Note: the PDK is modified. The flow below ran on IHP SG13G2 with a modified .lib file, in which the cells' delays, pin capacitances and power were randomly rescaled. The results are therefore not those of the original IHP SG13G2. The other PDK files (.lef, .gds, wire RC) are unchanged.

$ cat src/rtl/cross_clk_hs_tx_if.sv
// Signal bundle for the source end of a two-phase toggle req/ack word crossing.
// The master side is the launching block; the slave side is its environment.
interface cross_clk_hs_tx_if #(
  parameter int unsigned DSIZE = 8
);
  logic [DSIZE-1:0] in_data;
  logic             in_valid;
  logic             in_ready;
  logic [DSIZE-1:0] xdata;
  logic             xreq;
  logic             xack;
  logic             done;
  logic             ack_err;

  modport master (
    input  in_data,
    input  in_valid,
    input  xack,
    output in_ready,
    output xdata,
    output xreq,
    output done,
    output ack_err
  );

  modport slave (
    output in_data,
    output in_valid,
    output xack,
    input  in_ready,
    input  xdata,
    input  xreq,
    input  done,
    input  ack_err
  );
endinterface

$ cat src/rtl/cross_clk_hs_tx.sv
// Source end of a two-phase toggle handshake: captures a word, toggles xreq and waits for the
// resynchronized xack to match before accepting the next word.
module cross_clk_hs_tx #(
  parameter int unsigned DSIZE = 8,
  parameter int unsigned LAT   = 2
) (
  input  logic              clk,
  input  logic              rst_n,
  cross_clk_hs_tx_if.master bus
);

  typedef enum logic {StIdle, StWait} state_e;

  state_e           state_q, state_d;
  logic [DSIZE-1:0] xdata_q, xdata_d;
  logic             xreq_q, xreq_d;
  logic             in_ready_q, in_ready_d;
  logic             done_q, done_d;
  logic             ack_err_q, ack_err_d;
  logic [LAT-1:0]   sync_q, sync_d;
  logic             ack_sync;

  // Only sync_q[1] reads sync_q[0]; everything else sees the last stage.
  assign ack_sync = sync_q[LAT-1];

  always_comb begin
    state_d   = state_q;
    xdata_d   = xdata_q;
    xreq_d    = xreq_q;
    done_d    = 1'b0;
    ack_err_d = ack_err_q;
    sync_d    = {sync_q[LAT-2:0], bus.xack};

    case (state_q)
      StIdle: begin
        // A matched ack is expected while idle; any difference is an unsolicited toggle.
        if (ack_sync != xreq_q) begin
          ack_err_d = 1'b1;
        end
        if (bus.in_valid && in_ready_q) begin
          xdata_d = bus.in_data;
          xreq_d  = ~xreq_q;
          state_d = StWait;
        end
      end
      StWait: begin
        if (ack_sync == xreq_q) begin
          state_d = StIdle;
          done_d  = 1'b1;
        end
      end
      default: state_d = StIdle;
    endcase

    in_ready_d = (state_d == StIdle);
  end

  always_ff @(posedge clk or negedge rst_n) begin
    if (!rst_n) begin
      state_q    <= StIdle;
      xdata_q    <= '0;
      xreq_q     <= 1'b0;
      in_ready_q <= 1'b0;
      done_q     <= 1'b0;
      ack_err_q  <= 1'b0;
      sync_q     <= '0;
    end else begin
      state_q    <= state_d;
      xdata_q    <= xdata_d;
      xreq_q     <= xreq_d;
      in_ready_q <= in_ready_d;
      done_q     <= done_d;
      ack_err_q  <= ack_err_d;
      sync_q     <= sync_d;
    end
  end

  assign bus.in_ready = in_ready_q;
  assign bus.xdata    = xdata_q;
  assign bus.xreq     = xreq_q;
  assign bus.done     = done_q;
  assign bus.ack_err  = ack_err_q;

endmodule

$ cat src/flat_wrapper.sv
// flat-port wrapper written by rule: the top's interface ports become plain ports
module cross_clk_hs_tx_flat 
#(
  parameter int unsigned DSIZE = 8,
  parameter int unsigned LAT   = 2
)
  (clk, rst_n, bus_in_data, bus_in_valid, bus_xack, bus_in_ready, bus_xdata, bus_xreq, bus_done, bus_ack_err);
  cross_clk_hs_tx_if #(.DSIZE(DSIZE)) bus_i ();
  input  logic clk;
  input  logic rst_n;
  input wire logic [$bits(bus_i.in_data)-1:0] bus_in_data;
  input wire logic [$bits(bus_i.in_valid)-1:0] bus_in_valid;
  input wire logic [$bits(bus_i.xack)-1:0] bus_xack;
  output wire logic [$bits(bus_i.in_ready)-1:0] bus_in_ready;
  output wire logic [$bits(bus_i.xdata)-1:0] bus_xdata;
  output wire logic [$bits(bus_i.xreq)-1:0] bus_xreq;
  output wire logic [$bits(bus_i.done)-1:0] bus_done;
  output wire logic [$bits(bus_i.ack_err)-1:0] bus_ack_err;
  assign bus_i.in_data = bus_in_data;
  assign bus_i.in_valid = bus_in_valid;
  assign bus_i.xack = bus_xack;
  assign bus_in_ready = bus_i.in_ready;
  assign bus_xdata = bus_i.xdata;
  assign bus_xreq = bus_i.xreq;
  assign bus_done = bus_i.done;
  assign bus_ack_err = bus_i.ack_err;
  cross_clk_hs_tx #(.DSIZE(DSIZE), .LAT(LAT)) u_core (.clk(clk), .rst_n(rst_n), .bus(bus_i));
endmodule
$ cat config.mk
export PLATFORM = ihp-sg13g2
export DESIGN_NAME = cross_clk_hs_tx_flat
export DESIGN_NICKNAME = d
export VERILOG_FILES = /design/src/rtl/cross_clk_hs_tx_if.sv /design/src/rtl/cross_clk_hs_tx.sv /design/src/flat_wrapper.sv
export SDC_FILE = /design/constraint.sdc
export NUM_CORES = 1
export LEC_CHECK = 0
export ABC_AREA = 1
export BUFFER_PORTS_ARGS = -buffer_cell sg13g2_buf_2
export CAP_MARGIN = 15
export CORE_AREA = 22 22 85 88
export DETAILED_ROUTE_END_ITERATION = 8
export DIE_AREA = 0 0 107 110
export LIB_FILES = /design/modified/sg13g2_stdcell_typ_1p20V_25C.lib
export PLACE_DENSITY = 0.52
export SETUP_SLACK_MARGIN = 0.15
export SYNTH_ARGS = -nofsm -noshare
export SYNTH_HDL_FRONTEND = slang
export SYNTH_SLANG_ARGS = --single-unit
$ cat constraint.sdc
create_clock -name clk -period 1.06 [get_ports clk]
set_input_delay 0.159 -clock clk [delete_from_list [all_inputs] [get_ports clk]]
set_output_delay 0.159 -clock clk [all_outputs]
set_load 0.01 [all_outputs]
$ cat ihp-sg13g2_excerpts/config.mk
# Excerpt of ihp-sg13g2/config.mk
# A value set with ?= is a default, which the design's own settings replace.
export DONT_USE_CELLS += \
sg13g2_lgcp_1 \
sg13g2_sighold \
sg13g2_slgcp_1 \
sg13g2_dfrbp_2
export IO_PLACER_V ?= Metal2
export IO_PLACER_H ?= Metal3
export CORE_MARGIN ?= 17.5
export PLACE_DENSITY ?= 0.65
export MIN_ROUTING_LAYER    ?= Metal2
export MAX_ROUTING_LAYER    ?= Metal5
$ cat ihp-sg13g2_excerpts/tech.lef
# Excerpt of ihp-sg13g2/lef/sg13g2_tech.lef
LAYER Metal1
  TYPE ROUTING ;
  DIRECTION HORIZONTAL ;
  PITCH 0.42 ;
  WIDTH 0.16 ;
END Metal1
LAYER Metal2
  TYPE ROUTING ;
  DIRECTION VERTICAL ;
  PITCH 0.48 ;
  WIDTH 0.20 ;
END Metal2
LAYER Metal3
  TYPE ROUTING ;
  DIRECTION HORIZONTAL ;
  PITCH 0.42 ;
  WIDTH 0.20 ;
END Metal3
LAYER Metal4
  TYPE ROUTING ;
  DIRECTION VERTICAL ;
  PITCH 0.48 ;
  WIDTH 0.20 ;
END Metal4
LAYER Metal5
  TYPE ROUTING ;
  DIRECTION HORIZONTAL ;
  PITCH 0.42 ;
  WIDTH 0.20 ;
END Metal5
# Excerpt of ihp-sg13g2/lef/sg13g2_stdcell.lef
SITE CoreSite
  CLASS CORE ;
  SIZE 0.48 BY 3.78 ;
END CoreSite
$ cat ihp-sg13g2_excerpts/setRC.tcl
# Excerpt of ihp-sg13g2/setRC.tcl
# kohm/um and pF/um, for estimates until the routed wires are extracted.
set_layer_rc -layer Metal2 -resistance 2.53519E-03 -capacitance 1.69121E-04
set_layer_rc -layer Metal3 -resistance 1.54329E-03 -capacitance 1.82832E-04
set_layer_rc -layer Metal4 -resistance 6.31424E-04 -capacitance 1.66454E-04
set_layer_rc -layer Metal5 -resistance 6.84051E-04 -capacitance 8.57431E-05
set_wire_rc -signal -resistance 2.07259E-03 -capacitance 1.73072E-04
set_wire_rc -clock -resistance 2.48603E-03 -capacitance 1.44812E-04
$ cat ihp-sg13g2_excerpts/modified/cells.lib
/* modified .lib (not the original values) */
/* An excerpt, not the whole library; the values are the modified ones that the flow read. It holds,
   for a selection of cell families, the type with the most total area after synthesis of the first
   run. It also covers part of the worst setup path after synthesis of the first run. Some of that
   path's arcs have their delay table, with only the index points near the path's slews and loads.
   The other tables are samples, cut to their first index points. Other cells, attributes and tables
   are omitted. */
/* /design/modified/sg13g2_stdcell_typ_1p20V_25C.lib (modified) */
library (sg13g2_stdcell_typ_1p20V_25C) {
  delay_model : table_lookup;
  capacitive_load_unit (1,pf);
  leakage_power_unit : "1pW";
  time_unit : "1ns";
  voltage_unit : "1V";
  nom_voltage : 1.2;
  power_lut_template (POWER_7x7ds1) {
    variable_1 : input_transition_time;
    variable_2 : total_output_net_capacitance;
  }
  lu_table_template (TIMING_DELAY_7x7ds1) {
    variable_1 : input_net_transition;
    variable_2 : total_output_net_capacitance;
  }
  power_lut_template (passive_POWER_7x1ds1) {
    variable_1 : input_transition_time;
  }
  cell (sg13g2_a21oi_1) {
    area : 9.072;
    cell_leakage_power : 219.796;
    pin (Y) {
      direction : "output";
      function : "!((A1*A2)+B1)";
      timing () {
        related_pin : "A1";
        timing_sense : negative_unate;
        timing_type : combinational;
        cell_rise (TIMING_DELAY_7x7ds1) {
          index_1 ("0.0186, 0.0966");
          index_2 ("0.001, 0.0234");
          values ( \
            "0.0680198, 0.259119", \
            "0.105339, 0.306185" \
          );
        }
      }
    }
    pin (A1) {
      direction : "input";
      capacitance : 0.0022303;
      rise_capacitance : 0.00220958;
      fall_capacitance : 0.00225102;
    }
    pin (A2) {
      direction : "input";
      capacitance : 0.00225662;
      rise_capacitance : 0.00229091;
      fall_capacitance : 0.00222234;
    }
    pin (B1) {
      direction : "input";
      capacitance : 0.00212993;
      rise_capacitance : 0.00218211;
      fall_capacitance : 0.00207776;
    }
  }
  cell (sg13g2_buf_2) {
    area : 9.072;
    cell_leakage_power : 354.013;
    pin (X) {
      direction : "output";
      function : "A";
      timing () {
        related_pin : "A";
        timing_sense : positive_unate;
        timing_type : combinational;
        cell_rise (TIMING_DELAY_7x7ds1) {
          index_1 ("0.0186, 0.0966");
          index_2 ("0.001, 0.0468, 0.078");
          values ( \
            "0.056629, 0.127464, 0.171667", \
            "0.0944435, 0.16637, 0.210524" \
          );
        }
      }
    }
    pin (A) {
      direction : "input";
      capacitance : 0.00217399;
      rise_capacitance : 0.00221029;
      fall_capacitance : 0.00213768;
    }
  }
  cell (sg13g2_dfrbpq_1) {
    area : 48.9888;
    cell_leakage_power : 663.671;
    pin (Q) {
      direction : "output";
      function : "IQ";
      timing () {
        related_pin : "CLK";
        timing_sense : non_unate;
        timing_type : rising_edge;
        cell_rise (TIMING_DELAY_7x7ds1) {
          index_1 ("0.0186, 0.0966");
          index_2 ("0.001, 0.0234, 0.039");
          values ( \
            "0.175069, 0.248143, 0.296657", \
            "0.217149, 0.290866, 0.33951" \
          );
        }
      }
    }
    pin (CLK) {
      direction : "input";
      capacitance : 0.00268659;
      rise_capacitance : 0.00288027;
      fall_capacitance : 0.00246063;
      internal_power () {
        rise_power (passive_POWER_7x1ds1) {
          index_1 ("0.0186, 0.0966, 0.174");
          values ( \
            "0.0121515, 0.0117266, 0.0117556" \
          );
        }
      }
    }
    pin (D) {
      direction : "input";
      capacitance : 0.00137703;
      rise_capacitance : 0.00136724;
      fall_capacitance : 0.00138683;
    }
    pin (RESET_B) {
      direction : "input";
      capacitance : 0.00493406;
      rise_capacitance : 0.00494369;
      fall_capacitance : 0.00492603;
    }
    ff (IQ,IQN) {
      clear : "RESET_B'";
      clocked_on : "CLK";
      next_state : "D";
    }
  }
  cell (sg13g2_inv_1) {
    area : 5.4432;
    cell_leakage_power : 111.516;
    pin (Y) {
      direction : "output";
      function : "!(A)";
      timing () {
        related_pin : "A";
        timing_sense : negative_unate;
        timing_type : combinational;
        cell_fall (TIMING_DELAY_7x7ds1) {
          index_1 ("0.0186, 0.0966, 0.174");
          index_2 ("0.001, 0.0234");
          values ( \
            "0.0161059, 0.05844", \
            "0.0321442, 0.0954585", \
            "0.0408295, 0.123035" \
          );
        }
      }
      internal_power () {
        related_pin : "A";
        rise_power (POWER_7x7ds1) {
          index_1 ("0.0186, 0.0966");
          index_2 ("0.001, 0.0234, 0.039");
          values ( \
            "0.00156392, 0.00201111, 0.00200496", \
            "0.00156346, 0.00176218, 0.00184114" \
          );
        }
      }
    }
    pin (A) {
      direction : "input";
      capacitance : 0.0025807;
      rise_capacitance : 0.00262728;
      fall_capacitance : 0.00253414;
    }
  }
  cell (sg13g2_nand2_2) {
    area : 10.8864;
    cell_leakage_power : 216.803;
    pin (Y) {
      direction : "output";
      function : "!(A*B)";
      timing () {
        related_pin : "A";
        timing_sense : negative_unate;
        timing_type : combinational;
        cell_rise (TIMING_DELAY_7x7ds1) {
          index_1 ("0.0186, 0.0966, 0.174");
          index_2 ("0.001, 0.0468");
          values ( \
            "0.0288272, 0.122237", \
            "0.0549504, 0.182386", \
            "0.0675726, 0.229778" \
          );
        }
      }
    }
    pin (A) {
      direction : "input";
      capacitance : 0.00452921;
      rise_capacitance : 0.00460422;
      fall_capacitance : 0.00445421;
    }
    pin (B) {
      direction : "input";
      capacitance : 0.00462764;
      rise_capacitance : 0.00482137;
      fall_capacitance : 0.0044339;
    }
  }
  cell (sg13g2_nor2_1) {
    area : 7.2576;
    cell_leakage_power : 150.921;
    pin (Y) {
      direction : "output";
      function : "!(A+B)";
      timing () {
        related_pin : "A";
        timing_sense : negative_unate;
        timing_type : combinational;
        cell_rise (TIMING_DELAY_7x7ds1) {
          index_1 ("0.0186, 0.0966");
          index_2 ("0.001, 0.0234, 0.039");
          values ( \
            "0.039431, 0.162542, 0.246934", \
            "0.061674, 0.191798, 0.276474" \
          );
        }
      }
      timing () {
        related_pin : "B";
        timing_sense : negative_unate;
        timing_type : combinational;
        cell_fall (TIMING_DELAY_7x7ds1) {
          index_1 ("0.0186, 0.0966, 0.174, 0.3294");
          index_2 ("0.001, 0.0234");
          values ( \
            "0.0206224, 0.0693162", \
            "0.0406047, 0.112594", \
            "0.051271, 0.144908", \
            "0.064737, 0.193225" \
          );
        }
      }
      internal_power () {
        related_pin : "B";
        rise_power (POWER_7x7ds1) {
          index_1 ("0.0186, 0.0966, 0.174");
          index_2 ("0.001, 0.0234, 0.039");
          values ( \
            "0.00152439, 0.00180951, 0.00181122", \
            "0.00146746, 0.00163666, 0.0016609", \
            "0.00157262, 0.00162156, 0.00163455" \
          );
        }
      }
    }
    pin (A) {
      direction : "input";
      capacitance : 0.00206766;
      rise_capacitance : 0.00204828;
      fall_capacitance : 0.00208704;
    }
    pin (B) {
      direction : "input";
      capacitance : 0.00198496;
      rise_capacitance : 0.00203508;
      fall_capacitance : 0.00193483;
    }
  }
  cell (sg13g2_nor3_2) {
    area : 16.3296;
    pin (Y) {
      direction : "output";
      function : "!(A+B+C)";
      timing () {
        related_pin : "C";
        timing_sense : negative_unate;
        timing_type : combinational;
        cell_rise (TIMING_DELAY_7x7ds1) {
          index_1 ("0.0186, 0.0966");
          index_2 ("0.001, 0.0468");
          values ( \
            "0.04352, 0.238314", \
            "0.0653558, 0.265869" \
          );
        }
      }
    }
    pin (A) {
      direction : "input";
      capacitance : 0.00391659;
      rise_capacitance : 0.00387186;
      fall_capacitance : 0.00396132;
    }
    pin (B) {
      direction : "input";
      capacitance : 0.00391122;
      rise_capacitance : 0.0039101;
      fall_capacitance : 0.00391234;
    }
    pin (C) {
      direction : "input";
      capacitance : 0.00378886;
      rise_capacitance : 0.00390534;
      fall_capacitance : 0.00367237;
    }
  }
}
# results with the modified .lib
# [After elaboration in Yosys (flattened, before gate mapping)]
# Index checks and enable logic that the tools add are counted.
[op_classes] n_eq_ne=2 muxes=5 bitwise_logic=3 reduce_logical=3
[ops] operator="2-to-1 mux 1 bit" count=4
[ops] operator="AND reduction 2 bit" count=2
[ops] operator="inverter 1 bit" count=3
[ops] operator="one-hot mux 1 bit (2 select lines)" count=1
[ops] operator="== test 1 bit" count=1
[ops] operator="logical AND 1 bit" count=1
[ops] operator="!= test 1 bit" count=1
[totals] reg_bits=15 inputBits=12 out_inout_bits=12 elab_cells=20

# [Depth between registers and ports, before layout]
# Gate-level depths: netlist of the first run.
[logic_depth] word_depth=4 ltp_mapped=5 ltp_nobuf=5

# [Worst setup path after synthesis of the first run]
# No wires, ideal clock.
[synth_timing] path_type="flip-flop to flip-flop" startpoint="register u_core.in_ready_q, in the netlist u_core.bus.in_ready" endpoint="register u_core.xdata_q[0], in the netlist u_core.bus.xdata[0]" setup_ns=0.133 arrival_time_ns=0.494 required_time_ns=0.927 path_slack_ns=0.433 stages_incl_launch_ff=5 path_buffers=0 period_less_slack_ns=0.627 cell_sequence="dfrbpq_1 -> inv_1 -> nor3_2 -> nor2_1 -> nor2_1"
[synth_between] elab_chain_len=2
[synth_lines] element="start: declaration" line="cross_clk_hs_tx.sv:17" rtl="logic in_ready_q, in_ready_d;"
[synth_lines] element="start signal: assignment" line="cross_clk_hs_tx.sv:71" rtl="in_ready_q <= in_ready_d;"
[synth_lines] element="logical AND 1 bit" line="cross_clk_hs_tx.sv:40" rtl="if (bus.in_valid && in_ready_q) begin"
[synth_lines] element="AND reduction 2 bit (no line)"
[synth_lines] element="end signal: assignment" line="cross_clk_hs_tx.sv:69" rtl="xdata_q <= xdata_d;"
[synth_lines] element="end: declaration" line="cross_clk_hs_tx.sv:15" rtl="logic [DSIZE-1:0] xdata_q, xdata_d;"
# Every way passes these cells.
# A chain may end at the register's enable or synchronous reset.

# [Worst setup path after layout of the first run]
[layout_timing] startpoint="register u_core.in_ready_q, in the netlist u_core.bus.in_ready" endpoint="register u_core.xreq_q, in the netlist u_core.bus.xreq"
[layout_between] elab_chain_len=2
[layout_lines] element="logical AND 1 bit" line="cross_clk_hs_tx.sv:40"
[layout_lines] element="AND reduction 2 bit (no line)"
[layout_lines] element="end signal: assignment" line="cross_clk_hs_tx.sv:70" rtl="xreq_q <= xreq_d;"
[layout_lines] element="end: declaration" line="cross_clk_hs_tx.sv:16" rtl="logic xreq_q, xreq_d;"
# Every way passes these cells.

# [Cells and area after synthesis of the first run, for the excerpt's cell types]
[synth_cell_usage] cell="dfrbpq_1" count=15 total_area_um2=734.8
[synth_cell_usage] cell="nor2_1" count=24 total_area_um2=174.2
[synth_cell_usage] cell="inv_1" count=6 total_area_um2=32.7
[synth_cell_usage] cell="nor3_2" count=1 total_area_um2=16.3
[synth_cell_usage] cell="nand2_2" count=1 total_area_um2=10.9
[synth_cell_usage] cell="a21oi_1" count=1 total_area_um2=9.1
[synth_cell_usage] cell="buf_2" count=1 total_area_um2=9.1
[synth_cell_usage] cell="other types (3)" count=13 total_area_um2=116.1
[synth_cell_usage] cell="total" count=62 total_area_um2=1103.2

# [Worst setup path after synthesis of the first run, arc by arc]
# No wires, ideal clock.
[synth_path_start] path_type="flip-flop to flip-flop" launch_clock_arrival_ns=0.0000
[synth_arcs] cell="dfrbpq_1" pins="CLK->Q" edges="rise->rise" in_slew_ns=0.0000 output_load_pF=0.0197 cell_delay_ns=0.2260 t_out_ns=0.2260
[synth_arcs] cell="inv_1" pins="A->Y" edges="rise->fall" in_slew_ns=0.0998 output_load_pF=0.0037 cell_delay_ns=0.0402 t_out_ns=0.2662
[synth_arcs] cell="nor3_2" pins="C->Y" edges="fall->rise" in_slew_ns=0.0269 output_load_pF=0.0204 cell_delay_ns=0.1285 t_out_ns=0.3946
[synth_arcs] cell="nor2_1" pins="B->Y" edges="rise->fall" in_slew_ns=0.1523 output_load_pF=0.0021 cell_delay_ns=0.0525 t_out_ns=0.4472
[synth_arcs] cell="nor2_1" pins="A->Y" edges="fall->rise" in_slew_ns=0.0360 output_load_pF=0.0014 cell_delay_ns=0.0464 t_out_ns=0.4936
[synth_capture] arrival_time_ns=0.4936 required_time_ns=0.9268 path_slack_ns=0.4332

# results with the modified .lib
==> results of run 1 <==
worst max-delay path, stage by stage, from the launching register on:
cell	delay (ns)
dfrbpq_1	0.25
inv_1	0.04
nor3_2	0.12
buf_1	0.14
nor2_1	0.04
nor2_1	0.06
metrics by stage:
stage	area, um^2	hold WS (ns)	instances	power (mW)	utilization
CTS	1390	0.0616	95	1.86	0.344
floorplan	1100	0.195	62	1.42	-
global route	1390	0.0414	95	1.96	0.344
global placement	1340	0.211	89	1.65	0.331
detailed placement	1340	0.218	89	1.65	0.331
finish	1390	0.0675	95	1.83	0.344
worst max-delay path by stage:
| stage | startpoint | endpoint | slack, ns |
|---|---|---|---|
| finish | u_core.bus.in_ready | u_core.bus.xreq | 0.28 |
| global route | u_core.state_q | u_core.bus.xreq | 0.18 |
| CTS | u_core.bus.in_ready | u_core.bus.xreq | 0.26 |
| detailed placement | u_core.state_q | u_core.bus.xdata[6] | 0.29 |
| global placement | u_core.state_q | u_core.bus.xreq | 0.30 |
| floorplan | u_core.bus.in_ready | u_core.bus.xdata[0] | 0.43 |
cell families (layout without fill, tap and decap cells):
logic type / after synthesis / after routing / synth area share
AO/OA/AOI/OAI: 1 / 1 / 0.00822
buffers and inverters: 8 / 41 / 0.0444
flip-flops: 15 / 15 / 0.666
AND/OR/NAND/NOR: 38 / 38 / 0.281
metal layers:
metal,vias to the layer above,GRT usage,part of all wire
Metal1,272,-,-
Metal2,213,0.0784,0.53
Metal3,0,0.0500,0.47
Metal4,0,0,0
Metal5,-,0,0
registers in the layout, indices dropped and copies added (netlist names):
name                 count
u_core.bus.in_ready      1
u_core.bus.ack_err       1
u_core.sync_q            2
u_core.state_q           1
u_core.bus.done          1
u_core.bus.xdata         8
u_core.bus.xreq          1
final cells by class:
cell class | count | area, um^2 | share of cell area
inverter | 7 | 39.9 | 0.0287
clock buffer | 5 | 45.4 | 0.0326
multi-input combinational | 39 | 319 | 0.230
sequential | 15 | 735 | 0.529
timing repair buffer | 28 | 245 | 0.176
clock inverter | 1 | 5.44 | 0.00392
layout by cell type (no fill, tap or decap):
cell       n
buf_2     28
nor2_1    24
dfrbpq_1  15
nor3_1    11
inv_1      7
buf_1      5
inv_2      1
nor3_2     1
a21oi_1    1
nand2_2    1
nor2b_1    1
where the power goes:
group | internal [mW] | switching (mW) | total, mW
Sequential | 1.15 | 0.0802 | 1.23
Clock | 0.0829 | 0.123 | 0.206
Combinational | 0.170 | 0.223 | 0.393
==> results.sh, run 1 <==
export IMPL_ys_seq_area_frac=0.666
export IMPL_ys_ff_latch=15
export IMPL_drtPass1Iterations=2
export IMPL_status="complete, no violations"
export IMPL_cts_root_buf="buf_2"
export IMPL_die_h_um=110
export IMPL_vdd_ir_drop_max_mv=7.45
export IMPL_min_to="u_core.sync_q[0]"
export IMPL_area_delta_synth_final_pct=26.0
export IMPL_htreeDepth=2
export IMPL_drc=0
export IMPL_drv_fanout=0
export IMPL_ios=24
export IMPL_tightest_slew_ns=0.182
export IMPL_fillers=279
export IMPL_rr_endpoint="u_core.bus.xreq"
export IMPL_required_ns=1.11
export IMPL_hold_violations=0
export IMPL_synth_top_area_share=0.666
export IMPL_synth_ff_type="dfrbpq_1"
export IMPL_diodes=0
export IMPL_finalSetupViolCount=0
export IMPL_hpwl_um=1840
export IMPL_fp_dieW_um=107
export IMPL_grt_pass1_vias=542
export IMPL_gp_congestion=0.472
export IMPL_power_density_mw_per_mm2=1320
export IMPL_fin_nets=108
export IMPL_cts_tree="done"
export IMPL_drtIter0Drc=11
export IMPL_crit_type="reg2reg"
export IMPL_fin_crit_sh=0.738
export IMPL_ctsHoldBuffers=0
export IMPL_hold_class="in2reg"
export IMPL_synth_cell_type_count=10
export IMPL_tapcell_inserted=0
export IMPL_synth_fp_nets=74
export IMPL_synth_cells=62
export IMPL_drive_above_1_share=0.326
export IMPL_post_cts_resized=0
export IMPL_synth_area_leaders="dfrbpq_1 (67%), nor2_1 (16%), nor3_1 (9.0%), inv_1 (3.0%), nor3_2 (1.5%)"
export IMPL_yosysWarnings=1
export IMPL_fmax_mhz=1280
export IMPL_syn_area_mm2=0.00110
export IMPL_yosysTopAreaCell="dfrbpq_1"
export IMPL_grt_pass1_wl_um=3660
export IMPL_cts_buffers=5
export IMPL_start_kind="flip-flop"
export IMPL_yosysMostFrequentCell="nor2_1"
export IMPL_postCtsSetupBuffers=0
export IMPL_clockBufferDepth=2
export IMPL_setup_tns_final_ns=0
export IMPL_gr_total_overflow=0
export IMPL_worst_hold_startpoint="bus_xack"
export IMPL_rsz0062_at_grt="false"
export IMPL_finClkSkew_ns=0.00416
export IMPL_cts_clk_slew_worst_paths_ns=0.05
export IMPL_clock_latency_ns=0.18
export IMPL_pre_cts_ws_ns=0.293
export IMPL_critPathCaptureType="flip-flop"
export IMPL_ff2ff_setup_slack_ns=0.28
export IMPL_maxCapViolCount=0
export IMPL_metal2Wirelength_um=1240
export IMPL_dieArea_mm2=0.0118
export IMPL_wl_metal4_um=0
export IMPL_rr_startpoint="u_core.bus.in_ready"
export IMPL_routed_wl_um=2340
export IMPL_path_max_fanout=6
export IMPL_rows=17
export IMPL_via_count=485
export IMPL_grt_antenna_before_repair=0
export IMPL_arrival_ns=0.83
export IMPL_vias_per_cell=5.11
export IMPL_setup_slack_ns=0.278
export IMPL_clock_sinks=15
export IMPL_r2r_cells=5
export IMPL_wl_per_cell_um=24.7
export IMPL_grt_total_usage=0.0314
export IMPL_postRouteAntennaNets=0
export IMPL_p_leak_nw=415
export IMPL_slew_violations=0
export IMPL_start_util=0.273
export IMPL_min_period_ns=0.782
export IMPL_wl_metal3_um=1110
export IMPL_port_buffers=23
export IMPL_grt_max_degree=9
export IMPL_avgSynthCellArea_um2=17.8
export IMPL_slew_headroom=0.927
export IMPL_synth_commonest_cells="nor2_1 (24), dfrbpq_1 (15), nor3_1 (11)"
export IMPL_core_area_mm2=0.00404
export IMPL_hold_depth=1
No activity file was read; power rests on OpenSTA's default activity.
==> run 2: changes to the inputs <==
- ABC_AREA: 1 -> 0
- PLACE_DENSITY: 0.52 -> 0.5
- clock period: 1.06 -> 0.8 ns (I/O delays scaled with it)
# results with the modified .lib
==> run 2 against run 1 <==
Critical path depth shrank 2; register-to-register slack worse by 0.25 ns; wire length shrank 14%; critical path type unchanged; combinational power up 60%; highest routed layer is now Metal4; clock-buffer cell count rose by 2; synthesized area fell by 9.4%.
==> results.sh, run 2 <==
export IMPL_finalSetupViolCount=0
export IMPL_htreeDepth=2
export IMPL_start_kind="flip-flop"
export IMPL_start_util=0.247
export IMPL_cts_buffers=5
export IMPL_hold_class="in2reg"
export IMPL_ios=24
export IMPL_hold_violations=0
export IMPL_ys_seq_area_frac=0.735
export IMPL_tightest_slew_ns=0.195
export IMPL_cts_clk_slew_worst_paths_ns=0.06
export IMPL_avgSynthCellArea_um2=29.4
export IMPL_final_area_mm2=0.00137
export IMPL_area_delta_synth_final_pct=36.8
export IMPL_synth_ff_type="dfrbpq_1"
export IMPL_rsz0062_at_grt="true"
export IMPL_postRouteAntennaNets=0
export IMPL_vdd_ir_drop_max_mv=6.91
export IMPL_via_count=368
export IMPL_crit_type="reg2reg"
export IMPL_die_h_um=110
export IMPL_fp_dieW_um=107
export IMPL_synth_cell_type_count=9
export IMPL_syn_area_um2=1000
export IMPL_yosysMostFrequentCell="dfrbpq_1"
export IMPL_grt_pass1_wl_um=2890
export IMPL_fin_nets=85
export IMPL_largest_reg_flops=8
export IMPL_dpl_instance_area_mm2=0.00123
export IMPL_synth_cells=34
export IMPL_maxCapViolCount=0
export IMPL_port_buffers=23
export IMPL_synth_top_area_share=0.735
export IMPL_dieArea_mm2=0.0118
export IMPL_vias_per_cell=4.97
export IMPL_grt_total_usage=0.0262
export IMPL_routed_wl_um=2030
export IMPL_cts_tree="done"
export IMPL_drv_fanout=0
export IMPL_ys_ff_latch=15
export IMPL_p_leak_nw=420
export IMPL_finClkSkew_ns=0.00965
export IMPL_diodes=0
export IMPL_drtIter0Drc=7
export IMPL_fmax_mhz=1300
export IMPL_drc=0
export IMPL_slew_headroom=0.922
export IMPL_critPathCaptureType="flip-flop"
export IMPL_wl_per_cell_um=27.4
export IMPL_final_common_cell="buf_2"
export IMPL_core_area_mm2=0.00404
export IMPL_grt_antenna_before_repair=0
export IMPL_status="complete, no violations"
export IMPL_cts_root_buf="buf_2"
export IMPL_hpwl_um=1500
export IMPL_dp_cells=60
export IMPL_grt_pass1_vias=405
export IMPL_drive_above_1_share=0.432
export IMPL_fin_crit_sh=0.963
export IMPL_drtPass1Iterations=4
export IMPL_synth_fp_nets=46
export IMPL_arrival_ns=0.82
export IMPL_clock_latency_ns=0.18
export IMPL_synth_commonest_cells="dfrbpq_1 (15), mux2_1 (9), inv_1 (2), o21ai_1 (2), xnor2_1 (2)"
export IMPL_gp_congestion=0.475
export IMPL_yosysWarnings=1
export IMPL_slew_violations=0
export IMPL_required_ns=0.84
export IMPL_setup_tns_final_ns=0
export IMPL_gr_total_overflow=0
export IMPL_instances_no_fill=74
export IMPL_clock_sinks=15
export IMPL_clockBufferDepth=2
export IMPL_power_density_mw_per_mm2=1880
export IMPL_grt_max_degree=9
export IMPL_path_max_fanout=6
export IMPL_synth_area_leaders="dfrbpq_1 (74%), mux2_1 (16%), xnor2_1 (2.9%), o21ai_1 (1.8%), buf_4 (1.5%)"
export IMPL_tapcell_inserted=0
export IMPL_yosysTopAreaCell="dfrbpq_1"
export IMPL_most_common_layout_cells="buf_2 (29), dfrbpq_1 (14), mux2_1 (9)"
export IMPL_min_period_ns=0.771
export IMPL_rows=17
## run 2: path summary, 6_finish.rpt
path | from | to | slack (ns) | cells after the start
min in group asynchronous | rst_n | u_core.state_q | 0.20 | 1
setup reg to reg | u_core.state_q | u_core.bus.xdata[4] | 0.03 | 3
max in group asynchronous | rst_n | u_core.bus.xdata[1] | 0.39 | 2
hold / removal | bus_in_data[5] | u_core.bus.xdata[5] | 0.12 | 2
setup / recovery | u_core.state_q | u_core.bus.xdata[4] | 0.03 | 3
hold reg to reg | u_core.sync_q[0] | u_core.sync_q[1] | 0.22 | 0
## run 2: kinds of logic (layout without fill, tap and decap cells)
group                     Yosys count  after routing  share of synthesized area
DFF                                15             15                      0.735
AOI/OAI and AO/OA                   2              2                     0.0181
xor gates and xnor gates            2              2                     0.0290
and+or+nand+nor                     3              3                     0.0290
muxes                               9              9                      0.163
buffers and inverters               3             43                     0.0254
## run 2: timing repair
action,CTS,global route
setup endpoints to repair,14,20
endpoints found under the hold margin,0,1
hold buffers,0,1
resized for setup,1,3
setup buffers,0,5
pin swaps,0,0
## run 2: where the power goes
part	switching (mW)	total [mW]	internal, mW
clock	0.172	0.306	0.134
combinational	0.265	0.628	0.363
sequential	0.0796	1.64	1.56
total	0.517	2.57	2.05
## run 2: area by class of cell
class / instances / area (um^2)
inverters: 2 / 10.9
clock inverters: 1 / 5.44
clock buffers: 7 / 59.9
repair buffers: 33 / 316
multi-input cells: 16 / 240
fillers: 275 / 2670
flip-flops and latches: 15 / 737
## run 2: per-stage QoR
step	hold WS, ns	setup WS, ns	total power, mW	utilization
6_report	0.118	0.0294	2.57	0.339
5_1_grt	0.0944	-0.0212	2.70	0.339
4_1_cts	0.0187	-0.000759	2.53	0.320
3_5_place_dp	0.210	0.0184	2.21	0.304
3_3_place_gp	0.207	0.0475	2.21	0.304
2_1_floorplan	0.156	0.109	1.94	-
## run 2: critical path, stage by stage, from the launching register on
cell	delay, ns
dfrbpq_1	0.21
nand3b_1	0.17
buf_4	0.13
mux2_1	0.13
## run 2: metal layers
layer / wire, um / track usage / up-vias / part of all wire
Metal3: 997 / 0.0471 / 2 / 0.49
Metal4: 1 / 0 / 0 / 0.00049
Metal2: 1030 / 0.0588 / 163 / 0.51
Metal1: - / - / 203 / -
Metal5: 0 / 0 / - / 0
